<file path="src/rtl/seg7_pkg.sv">
// Shared 7-segment helpers (active-low, bit0=a .. bit6=g) plus the
// conversion FSM state type used by the BCD scan display.
package seg7_pkg;

  localparam logic [6:0] SEG_BLANK = 7'h7F;

  typedef enum logic [1:0] {IDLE, SHIFT, LATCH} conv_state_e;

  function automatic logic [6:0] digit_to_seg(input logic [3:0] digit);
    logic [6:0] seg;
    case (digit)
      4'd0:    seg = 7'h40;
      4'd1:    seg = 7'h79;
      4'd2:    seg = 7'h24;
      4'd3:    seg = 7'h30;
      4'd4:    seg = 7'h19;
      4'd5:    seg = 7'h12;
      4'd6:    seg = 7'h02;
      4'd7:    seg = 7'h78;
      4'd8:    seg = 7'h00;
      4'd9:    seg = 7'h10;
      default: seg = SEG_BLANK;
    endcase
    return seg;
  endfunction

  function automatic logic [6:0] nibble_to_seg(input logic [3:0] nibble, input logic blank);
    return blank ? SEG_BLANK : digit_to_seg(nibble);
  endfunction

endpackage

</file>
<file path="src/rtl/bin2bcd_seq.sv">
// Sequential double-dabble converter: one add-3/shift iteration per cycle,
// W iterations per conversion, then a single-cycle done pulse in LATCH.
module bin2bcd_seq
  import seg7_pkg::*;
#(
  parameter int W      = 4,
  parameter int DIGITS = 2
) (
  input  logic                  i_clk,
  input  logic                  i_rst,
  input  logic                  i_start,
  input  logic [W-1:0]          i_bin,
  output logic                  o_busy,
  output logic                  o_done,
  output logic [DIGITS*4-1:0]   o_bcd
);

  localparam int BCD_W = DIGITS * 4;
  localparam int CNT_W = $clog2(W + 1);

  conv_state_e        state_q, state_d;
  logic [W-1:0]       shift_q, shift_d;
  logic [BCD_W-1:0]   bcd_q, bcd_d;
  logic [BCD_W-1:0]   adj;
  logic [CNT_W-1:0]   iter_q, iter_d;
  logic               busy_q, busy_d;

  always_comb begin
    state_d = state_q;
    shift_d = shift_q;
    bcd_d   = bcd_q;
    iter_d  = iter_q;
    adj     = bcd_q;
    for (int k = 0; k < DIGITS; k++) begin
      if (bcd_q[4*k +: 4] >= 4'd5) adj[4*k +: 4] = bcd_q[4*k +: 4] + 4'd3;
    end
    case (state_q)
      IDLE: begin
        if (i_start) begin
          shift_d = i_bin;
          bcd_d   = '0;
          iter_d  = '0;
          state_d = SHIFT;
        end
      end
      SHIFT: begin
        {bcd_d, shift_d} = {adj, shift_q} << 1;
        iter_d = iter_q + 1'b1;
        if (iter_q == CNT_W'(W - 1)) state_d = LATCH;
      end
      LATCH:   state_d = IDLE;
      default: state_d = IDLE;
    endcase
    // Busy is registered from the next state so it tracks state_q exactly.
    busy_d = (state_d != IDLE);
  end

  always_ff @(posedge i_clk or posedge i_rst) begin
    if (i_rst) begin
      state_q <= IDLE;
      shift_q <= '0;
      bcd_q   <= '0;
      iter_q  <= '0;
      busy_q  <= 1'b0;
    end else begin
      state_q <= state_d;
      shift_q <= shift_d;
      bcd_q   <= bcd_d;
      iter_q  <= iter_d;
      busy_q  <= busy_d;
    end
  end

  assign o_busy = busy_q;
  assign o_done = (state_q == LATCH);
  assign o_bcd  = bcd_q;

endmodule

</file>
<file path="src/rtl/bcd_scan_display.sv">
// Binary-to-decimal multiplexed 7-segment driver: change detection, display
// register, digit scan, leading-zero blanking and registered outputs.
module bcd_scan_display
  import seg7_pkg::*;
#(
  parameter int W           = 4,
  parameter int DIGITS      = 2,
  parameter int REFRESH_DIV = 50000
) (
  input  logic              i_clk,
  input  logic              i_rst,
  input  logic [W-1:0]      i_bin,
  output logic [6:0]        o_HEX,
  output logic [DIGITS-1:0] o_AN,
  output logic              o_busy
);

  localparam int BCD_W = DIGITS * 4;
  localparam int REF_W = $clog2(REFRESH_DIV);
  localparam int IDX_W = (DIGITS > 1) ? $clog2(DIGITS) : 1;

  if (!((10 ** DIGITS) >= (2 ** W))) begin : g_digits_check
    $error("bcd_scan_display: DIGITS too small for W");
  end
  if (REFRESH_DIV < 2) begin : g_refresh_check
    $error("bcd_scan_display: REFRESH_DIV must be at least 2");
  end

  logic               conv_busy;
  logic               conv_done;
  logic [BCD_W-1:0]   conv_bcd;
  logic               start;

  logic               pending_q, pending_d;
  logic [W-1:0]       last_bin_q, last_bin_d;
  logic [BCD_W-1:0]   disp_q, disp_d;
  logic [REF_W-1:0]   refresh_q, refresh_d;
  logic [IDX_W-1:0]   digit_idx_q, digit_idx_d;
  logic [6:0]         hex_q, hex_d;
  logic [DIGITS-1:0]  an_q, an_d;
  logic [3:0]         sel_nibble;
  logic               blank;

  bin2bcd_seq #(.W(W), .DIGITS(DIGITS)) u_conv (
    .i_clk   (i_clk),
    .i_rst   (i_rst),
    .i_start (start),
    .i_bin   (i_bin),
    .o_busy  (conv_busy),
    .o_done  (conv_done),
    .o_bcd   (conv_bcd)
  );

  // Input changes during a conversion are picked up by the next IDLE compare.
  assign start = !conv_busy && (pending_q || (i_bin != last_bin_q));

  always_comb begin
    pending_d   = pending_q;
    last_bin_d  = last_bin_q;
    disp_d      = conv_done ? conv_bcd : disp_q;
    refresh_d   = refresh_q + 1'b1;
    digit_idx_d = digit_idx_q;
    if (start) begin
      pending_d  = 1'b0;
      last_bin_d = i_bin;
    end
    if (refresh_q == REF_W'(REFRESH_DIV - 1)) begin
      refresh_d   = '0;
      digit_idx_d = (digit_idx_q == IDX_W'(DIGITS - 1)) ? '0 : digit_idx_q + 1'b1;
    end
  end

  // A digit above the LSD is blanked only if it and every higher digit is zero.
  always_comb begin
    sel_nibble = 4'd0;
    blank      = (digit_idx_q != '0);
    an_d       = '1;
    for (int k = 0; k < DIGITS; k++) begin
      if (IDX_W'(k) == digit_idx_q) begin
        sel_nibble = disp_q[4*k +: 4];
        an_d[k]    = 1'b0;
      end
      if ((IDX_W'(k) >= digit_idx_q) && (disp_q[4*k +: 4] != 4'd0)) blank = 1'b0;
    end
    hex_d = nibble_to_seg(sel_nibble, blank);
  end

  always_ff @(posedge i_clk or posedge i_rst) begin
    if (i_rst) begin
      pending_q   <= 1'b1;
      last_bin_q  <= '0;
      disp_q      <= '0;
      refresh_q   <= '0;
      digit_idx_q <= '0;
      hex_q       <= SEG_BLANK;
      an_q        <= '1;
    end else begin
      pending_q   <= pending_d;
      last_bin_q  <= last_bin_d;
      disp_q      <= disp_d;
      refresh_q   <= refresh_d;
      digit_idx_q <= digit_idx_d;
      hex_q       <= hex_d;
      an_q        <= an_d;
    end
  end

  assign o_HEX  = hex_q;
  assign o_AN   = an_q;
  assign o_busy = conv_busy;

endmodule
</file>
<file path="config.mk">
export PLATFORM = asap7
export DESIGN_NAME = bcd_scan_display
export DESIGN_NICKNAME = d
export VERILOG_FILES = /design/src/rtl/seg7_pkg.sv /design/src/rtl/bin2bcd_seq.sv /design/src/rtl/bcd_scan_display.sv
export SDC_FILE = /design/constraint.sdc
export NUM_CORES = 1
export LEC_CHECK = 0
export BUFFER_PORTS_ARGS = -buffer_cell BUFx3_ASAP7_75t_R
export CAP_MARGIN = 10
export CORE_MARGIN = 0.75
export CORE_UTILIZATION = 40
export CORNER = TC
export DETAILED_ROUTE_END_ITERATION = 6
export HOLD_SLACK_MARGIN = 3.0
export PLACE_DENSITY_LB_ADDON = 0.3
export SLEW_MARGIN = 15
export SYNTH_ARGS = -nofsm -noshare
export SYNTH_HDL_FRONTEND = slang
export SYNTH_SLANG_ARGS = --single-unit
</file>
<file path="constraint.sdc">
# times in ps, capacitances in fF
create_clock -name i_clk -period 321 [get_ports i_clk]
set_input_delay 16.05 -clock i_clk [delete_from_list [all_inputs] [get_ports i_clk]]
set_output_delay 16.05 -clock i_clk [all_outputs]
set_load 3 [all_outputs]
</file>
# After elaboration in Yosys (flattened, before gate mapping)
# Memory sizes are Yosys's and may differ from the RTL's.
# Index checks and enable logic that the tools add are counted.
totals:
  romBits: 112
  register_bits: 57
  inputBits: 6
  output_inout_bits: 10
  latch_bits: 0
  elab_cells: 56
  ram_bits: 0
  memories: 1
mem_list:
  columns: ["memory", "words", "word_bits", "rd", "rd_ports_with_merged_regs", "wr", "line_no", "text"]
  rows:
  - ["(no name shown)", 16, 7, 1, 0, 0, "seg7_pkg.sv:11", "case (digit)"]
classes:
  eq_ne: 6
  n_mux: 19
  n_reduce_logical: 10
  n_shift: 0
  div: 0
  order_cmp: 3
  n_mul: 0
  n_addsub: 5
  bitwise: 0
op_table:
  columns: ["op", "count"]
  rows:
  - ["16-bit by 1-bit adder with 16-bit output, second input constant", 1]
  - ["16-bit == test, second input constant", 1]
  - ["16-bit 2-to-1 mux", 1]
  - ["8-bit one-hot mux with 2 select lines", 1]
  - ["4-bit 2-to-1 mux", 3]
  - ["4-bit by 3-bit greater-or-equal comparator with 1-bit output, second input constant", 2]
  - ["8-bit 2-to-1 mux", 1]
  - ["4-bit one-hot mux with 2 select lines", 1]
  - ["4-bit nonzero test", 2]
  - ["7-bit 2-to-1 mux", 1]
  - ["3-bit 2-to-1 mux", 2]
  - ["3-bit one-hot mux with 2 select lines", 1]
  - ["1-bit 2-to-1 mux", 5]
  - ["4-bit by 2-bit adder with 4-bit output, second input constant", 1]
  - ["2-bit 2-to-1 mux", 2]
  - ["4-bit inequality test", 1]
  - ["2-bit one-hot mux with 2 select lines", 1]
  - ["2-bit nonzero test", 2]
  - ["3-bit by 1-bit adder with 3-bit output, second input constant", 1]
  - ["3-bit by 2-bit adder with 3-bit output, second input constant", 1]
  - ["3-bit by 2-bit == test with 1-bit output, second input constant", 1]
  - ["2-bit by 1-bit == test with 1-bit output, second input constant", 1]
  - ["2-bit == test, second input constant", 1]
  - ["1-bit logical AND", 2]
  - ["7 further kinds", 7]

# Logic depth before layout (Yosys ltp)
# Gate-level depths: netlist of run 1.
depth:
  depth_word: 6
  depth_mapped: 6
  ltp_nobuf: 5

# Hierarchy
# A second synthesis of run 1 with hierarchy kept.
unflattened:
  hier_cells: 263
  hier_area_um2: 40.853
by_module_without_submodules:
  columns: ["mod", "area_per_inst_um2", "seq_area_each_um2", "instances", "cells_each"]
  rows:
  - ["bcd_scan_display", 27.352, 14.784, 1, 169]
  - ["bin2bcd_seq", 13.501, 6.823, 1, 94]

# Least setup slack after synthesis of run 1
# Ideal clock, no wire load.
synth_path:
  path_kind: "register to register"
  from: "register refresh_q[0]"
  to: "register refresh_q[15]"
  slack_ps: 21.2
  required_time_ps: 302.4
  period_less_slack_ps: 299.8
  arrival_ps: 281.2
  path_buffers: 0
  path_stages_with_launch: 6
  setup_time_ps: 18.6
  cell_sequence: "DFFASRHQNx1 > OR4x2 > OR3x1 > OR5x1 > XOR2x2 > AND2x4"
synth_via:
  elab_chain_cells: 2
  word_cells_on_any_way: 3
  classes_between: "add/sub (1); eq/ne (1); mux (1)"
synth_rtl:
  columns: ["item", "line_no", "text"]
  rows:
  - ["start: declaration", "bcd_scan_display.sv:37", "logic [REF_W-1:0] refresh_q, refresh_d;"]
  - ["start signal: assignment", "bcd_scan_display.sv:101", "refresh_q <= refresh_d;"]
  - ["16-bit by 1-bit adder with 16-bit output / 16-bit == test (equally long branches)", "bcd_scan_display.sv:61, bcd_scan_display.sv:67", null]
  - ["16-bit 2-to-1 mux *", "bcd_scan_display.sv:67", "if (refresh_q == REF_W'(REFRESH_DIV - 1)) begin"]
  - ["net refresh_d[15]", "bcd_scan_display.sv:37", null]
# Mark *: on every way through the listed nets, which the timed path passes. The rest lies on a longest branch.
# A chain may end at the register's enable or synchronous reset.

# Final worst setup path of run 1
layout_path:
  from: "register refresh_q[6]"
  to: "register refresh_q[15]"
# Same word-level chain as after synthesis.

==> results by group, run 1 <==
Logic synthesis
  • Post-synthesis sequential area ratio: 51.6%
  • Top post-synthesis cells by count: DFFASRHQNx1, NAND2x1, AO21x1
  • Top flip-flop cell by instance count after synthesis: DFFASRHQNx1
  • Cells after Synth: 266
  • Post-synth top area share: 51.6%
  • Mapped Avg Cell Area: 0.157 sq um
  • Yosys warns: 1
  • Distinct cells, synth: 28
  • Area leader, netlist: DFFASRHQNx1
  • Ys async rst share: 100%
  • Flops & latches, synth: 57
  • Top post-synthesis cells by area: DFFASRHQNx1, NAND2x1, AO21x1
  • Most frequent cell after synthesis: DFFASRHQNx1
  • Netlist Area Pre-Place: 41.9 sq um

Layout
  • Fin util: 48.6%
  • Fin nets: 356
  • Area growth from synthesis to layout: 18.5%
  • Antenna Cells: 0
  • Final instance area: 49.6 sq um
  • Fraction of layout instances using a drive strength above 1: 27.0%
  • Non-Filler Instances: 429

Clock tree
  • Longest Clk Path Bufs: 2
  • Worst-Skew Late Latency: 61 ps
  • CTS tree: built
  • Clock sink count: 57
  • PostCTS Resize Cnt: 0
  • Clk slew on worst S/H paths: 27 ps
  • H-tree depth: 3
  • Cts bufs inserted: 9
  • Hold_buf cts: 10
  • Post-CTS setup buffers: 0
  • Clk root buf: BUFx2

Timing
  • Final Hold Fails: 0
  • Hold WS: 10.7 ps
  • Final setup vio count: 0
  • Min Clock Period, post-route: 294 ps
  • Slew headroom: 53.5%
  • Max frequency: 3.40 GHz
  • RSZ-0062 raised after global routing: no
  • Fin Clk Skew: 6.03 ps
  • Setup_tns: 0 ps
  • Measured slew at the worst slew-check pin: 149 ps
  • Crit share post-route: 91.7%
  • Pins over their slew limit: 0

Detailed routing
  • Drc violations: 0
  • DRT iter0 DRCs: 37
  • DRT M2 WL: 237 um
  • Detail Route M3 WL: 300 um
  • Post-route ant nets: 0
  • Overall routed net length: 588 um
  • Wire length on M4: 37 um
  • Via Count: 2546
  • WL per Instance: 1.37 um
  • Pre-antenna DRT Iters: 3
  • Via-to-Cell Ratio: 5.93

Pwr
  • NetSw: 347 uW
  • Sequential share of power: 38.6%
  • Leakage: 0.0320 uW
  • Switching share of total power: 38.9%
  • Pwr Density: 18000 mW/mm^2
  • Power Internal: 545 uW
  • Combinational share of power: 44.4%
  • Clock power frac: 17.0%
  • Worst VDD drop: 6.06 mV

GRT
  • Grt ovf: 0
  • First-pass GRT wire length: 1070 um
  • Vias in the first global route: 2427
  • GRT Total Usage: 5.97%
  • Largest net degree at the start of global routing: 32

Floorplan
  • Die H: 11.7 um
  • Core Area: 102 sq um
  • Die W: 11.7 um
  • Initial Util: 41.1%
  • # rows: 37
  • Die area: 138 sq um
  • IO Pins: 16

Place
  • Routability congestion estimate: 0.546
  • Buffers on Ports: 15
  • DP Area: 47.3 sq um
  • Hpwl dp: 425 um
  • Dpl cells: 403

Setup path
  • CP Launch Type: flop
  • CP Max Fanout: 4
  • Critical path capture point type: flop
  • Register-to-register setup slack: 27 ps
  • CP required: 364 ps
  • CP Data Arrival Time: 337 ps
  • Setup Crit Path Kind: reg2reg

Run status
  • Status: completed

Worst hold path
  • Worst hold path class: in2reg

Job
  • Number of max-cap violations: 0
==> power groups by stage <==
stage          registers [uW]  clock network (uW)  logic [uW]
2_1_floorplan             327                   0         382
3_3_place_gp              350                   0         392
3_5_place_dp              351                   0         396
4_1_cts                   345                 155         399
5_1_grt                   351                 163         421
6_report                  344                 152         396
==> through the flow <==
stage | setup WS (ps) | power (uW)
final | 26.7 | 892
after floorplan | 21.2 | 708
after detailed placement | 30.8 | 748
after global routing | 18.3 | 935
after CTS | 27.8 | 899
after global placement | 34.1 | 743
==> state kept, by name, summed over array words and instances (netlist names), 3 cells and up <==
signal and count:
refresh_q 16, disp_q 8, u_conv.o_bcd 8, o_HEX 7, last_bin_q 4, u_conv.shift_q 4, u_conv.iter_q 3
==> per-layer routing <==
layer	GRT usage (%)	share of wire [%]	up-vias
M7	0	0	-
M5	2.10	2.0	0
M1	-	-	1009
M4	1.82	6.3	15
M3	12.2	51	87
M6	0	0	0
M2	13.1	40	1435
==> logic make-up after synthesis <==
logic type | count (synthesis) | synth area share [%]
AOI/OAI and AO/OA | 70 | 18.5
xor gates and xnor gates | 17 | 6.51
buffers and inverters | 34 | 4.46
DFF | 57 | 51.6
other | 1 | 0.104
and+or+nand+nor | 87 | 18.8
==> path summary, 6_finish.rpt <==
kind,from,to,cells after the start
worst max-delay path,refresh_q[6],refresh_q[15],5
worst min-delay path,i_bin[0],u_conv.shift_q[0],5
worst max register to register,refresh_q[6],refresh_q[15],5
worst min register to register,u_conv.shift_q[2],u_conv.shift_q[3],1
max in group asynchronous,i_rst,u_conv.o_bcd[2],5
min in group asynchronous,i_rst,u_conv.iter_q[2],4
==> layout by cell type, fill, tap and decap left out, drive strengths merged, types with 2 or more instances in the layout <==
cell / n
XOR2: 9
OR4: 7
OR5: 2
BUF: 44
OAI21: 11
OA21: 11
NAND2: 24
DFFASRHQN: 57
AND3: 16
AND2: 10
AO21: 22
XNOR2: 8
TIEHI: 57
OR3: 10
AOI22: 3
OAI22: 6
NOR2: 8
INV: 23
AOI21: 15
OR2: 8
==> cell type report <==
class / instances / area (sq um)
fill: 514 / 52.4
multi-input combinational: 174 / 18.3
clock buffer: 15 / 1.53
timing repair buffer: 29 / 2.39
tie: 57 / 2.49
clock inverter: 1 / 0.0729
tap: 74 / 2.16
inverter: 22 / 0.991
sequential: 57 / 21.6
==> critical path: stages, from the launching register on <==
cell and delay (ps):
DFFASRHQNx1 74, OR4x1 49, OR3x1 42, OR5x1 56
XOR2x2 38, AND2x4 18
Note: power is estimated with default switching activity, not from simulation.
==> inputs of run 2 (changes only) <==
==> constraint.sdc (replaced) <==
# times in ps, capacitances in fF
create_clock -name i_clk -period 321 [get_ports i_clk]
set_input_delay 64.2 -clock i_clk [delete_from_list [all_inputs] [get_ports i_clk]]
set_output_delay 64.2 -clock i_clk [all_outputs]
set_load 3 [all_outputs]
==> results by group, run 2 (synthesized netlist as in run 1, its figures left out) <==
Timing
  • Pins over their slew limit: 0
  • Final Hold Fails: 0
  • RSZ-0062 raised after global routing: no
  • Crit share post-route: 92.8%
  • Setup_tns: 0 ps
  • Fin Clk Skew: 5.65 ps
  • Slew headroom: 62.6%
  • Final setup vio count: 0
  • Min Clock Period, post-route: 298 ps
  • Setup WS post-layout: 23.1 ps
  • Measured slew at the worst slew-check pin: 120 ps
  • Max frequency: 3.36 GHz

Detailed routing
  • Drc violations: 0
  • DRT M2 WL: 217 um
  • Via-to-Cell Ratio: 5.99
  • Highest routed metal layer: M5
  • Via Count: 2514
  • Detail Route M3 WL: 313 um
  • Wire length on M4: 48 um
  • WL per Instance: 1.40 um
  • Pre-antenna DRT Iters: 2
  • Post-route ant nets: 0
  • DRT iter0 DRCs: 50
  • Overall routed net length: 588 um

Clock tree
  • Clock sink count: 57
  • Hold_buf cts: 0
  • Clk slew on worst S/H paths: 28 ps
  • CTS tree: built
  • Clk root buf: BUFx2
  • H-tree depth: 3
  • Cts bufs inserted: 9
  • Longest Clk Path Bufs: 2
  • PostCTS Resize Cnt: 0
  • Post-CTS setup buffers: 0
  • Worst-Skew Late Latency: 62 ps

Setup path
  • Setup Crit Path Kind: reg2reg
  • Worst r2r src: refresh_q[1]
  • FF-to-FF End: refresh_q[15]
  • Register-to-register setup slack: 23 ps
  • CP Max Fanout: 4
  • CP Launch Point: refresh_q[1]
  • CP required: 365 ps
  • CP Launch Type: flop
  • CP Capture Point: refresh_q[15]
  • Critical path capture point type: flop
  • R2R cell count: 5
  • CP Data Arrival Time: 342 ps

Floorplan
  • Die area: 138 sq um
  • Die W: 11.7 um
  • Core Area: 102 sq um
  • Initial Util: 41.1%
  • Die H: 11.7 um
  • # rows: 37
  • IO Pins: 16

Job
  • Number of max-cap violations: 0

Place
  • DP Area: 47.5 sq um
  • Buffers on Ports: 15
  • Dpl ws: 29.9 ps
  • Hpwl dp: 431 um
  • Routability congestion estimate: 0.557

Layout
  • Reg with most FFs: refresh_q
  • Final instance area: 49.3 sq um
  • Fin nets: 347
  • Antenna Cells: 0
  • Fraction of layout instances using a drive strength above 1: 25.1%
  • Storage cell area: 21.6 sq um
  • Max reg flops: 16
  • Fillcell total: 528
  • Area growth from synthesis to layout: 17.8%
  • Area of the multi-input gates: 18.3 sq um
  • Most frequent cells in the layout: DFFASRHQNx1, TIEHIx1, NAND2x1

Worst hold path
  • Worst hold path class: in2async

GRT
  • Largest net degree at the start of global routing: 25
  • GRT Total Usage: 5.76%
  • First-pass GRT wire length: 1020 um
  • Grt ovf: 0
  • Vias in the first global route: 2380

Run status
  • Status: completed

Pwr
  • Worst VDD drop: 6.86 mV
  • Pwr Density: 18400 mW/mm^2
  • Leakage: 0.0320 uW
[run 2: cell count changes in the layout (fill, tap and decap cells not counted), sizes merged]
| cell | previous run | this run |
|---|---|---|
| BUF | 44 | 36 |
| INV | 23 | 22 |
[run 2: worst min path at each step]
stage	to	slack, ps	cells after the start
after floorplan	u_conv.shift_q[3]	55	1
after global routing	last_bin_q[3]	17	2
final	last_bin_q[1]	18	2
after CTS	u_conv.shift_q[1]	19	2
after global placement	u_conv.shift_q[2]	57	1
after detailed placement	u_conv.shift_q[2]	57	1
[run 2: worst max-delay path, stage by stage, from the launching register on]
cell and delay, ps:
DFFASRHQNx1 77, OR4x2 52, OR3x1 40, OR5x1 56, XOR2x2 38, AND2x4 18
[run 2: per-layer routing]
metal / GRT usage (%) / up-vias
M3: 11.9 / 101
M2: 12.0 / 1409
M6: 0 / 0
M7: 0 / -
M1: - / 991
M5: 1.56 / 0
M4: 2.68 / 13
[run 2: where the power goes]
group          switching (uW)  leakage [uW]  internal [uW]
clock                    72.0       0.00225           98.1
sequential               71.4       0.00949            273
combinational             202        0.0203            192
[run 2: cell type report]
class | instances | area share (%)
well taps | 74 | 4.38
inverters | 22 | 2.01
multi-input cells | 174 | 37.2
repair buffers | 20 | 3.79
tie cells | 57 | 5.06
flip-flops and latches | 57 | 43.8
clock buffers | 16 | 3.73
[run 2: through the flow]
step | hold WS [ps] | power [uW] | instances | util (%)
final | 18.5 | 909 | 420 | 48.3
after global routing | 16.7 | 949 | 420 | 48.3
after global placement | 56.5 | 743 | 404 | 46.5
after CTS | 18.8 | 916 | 420 | 48.3
after detailed placement | 56.6 | 748 | 404 | 46.5
after floorplan | 54.6 | 708 | 322 | -
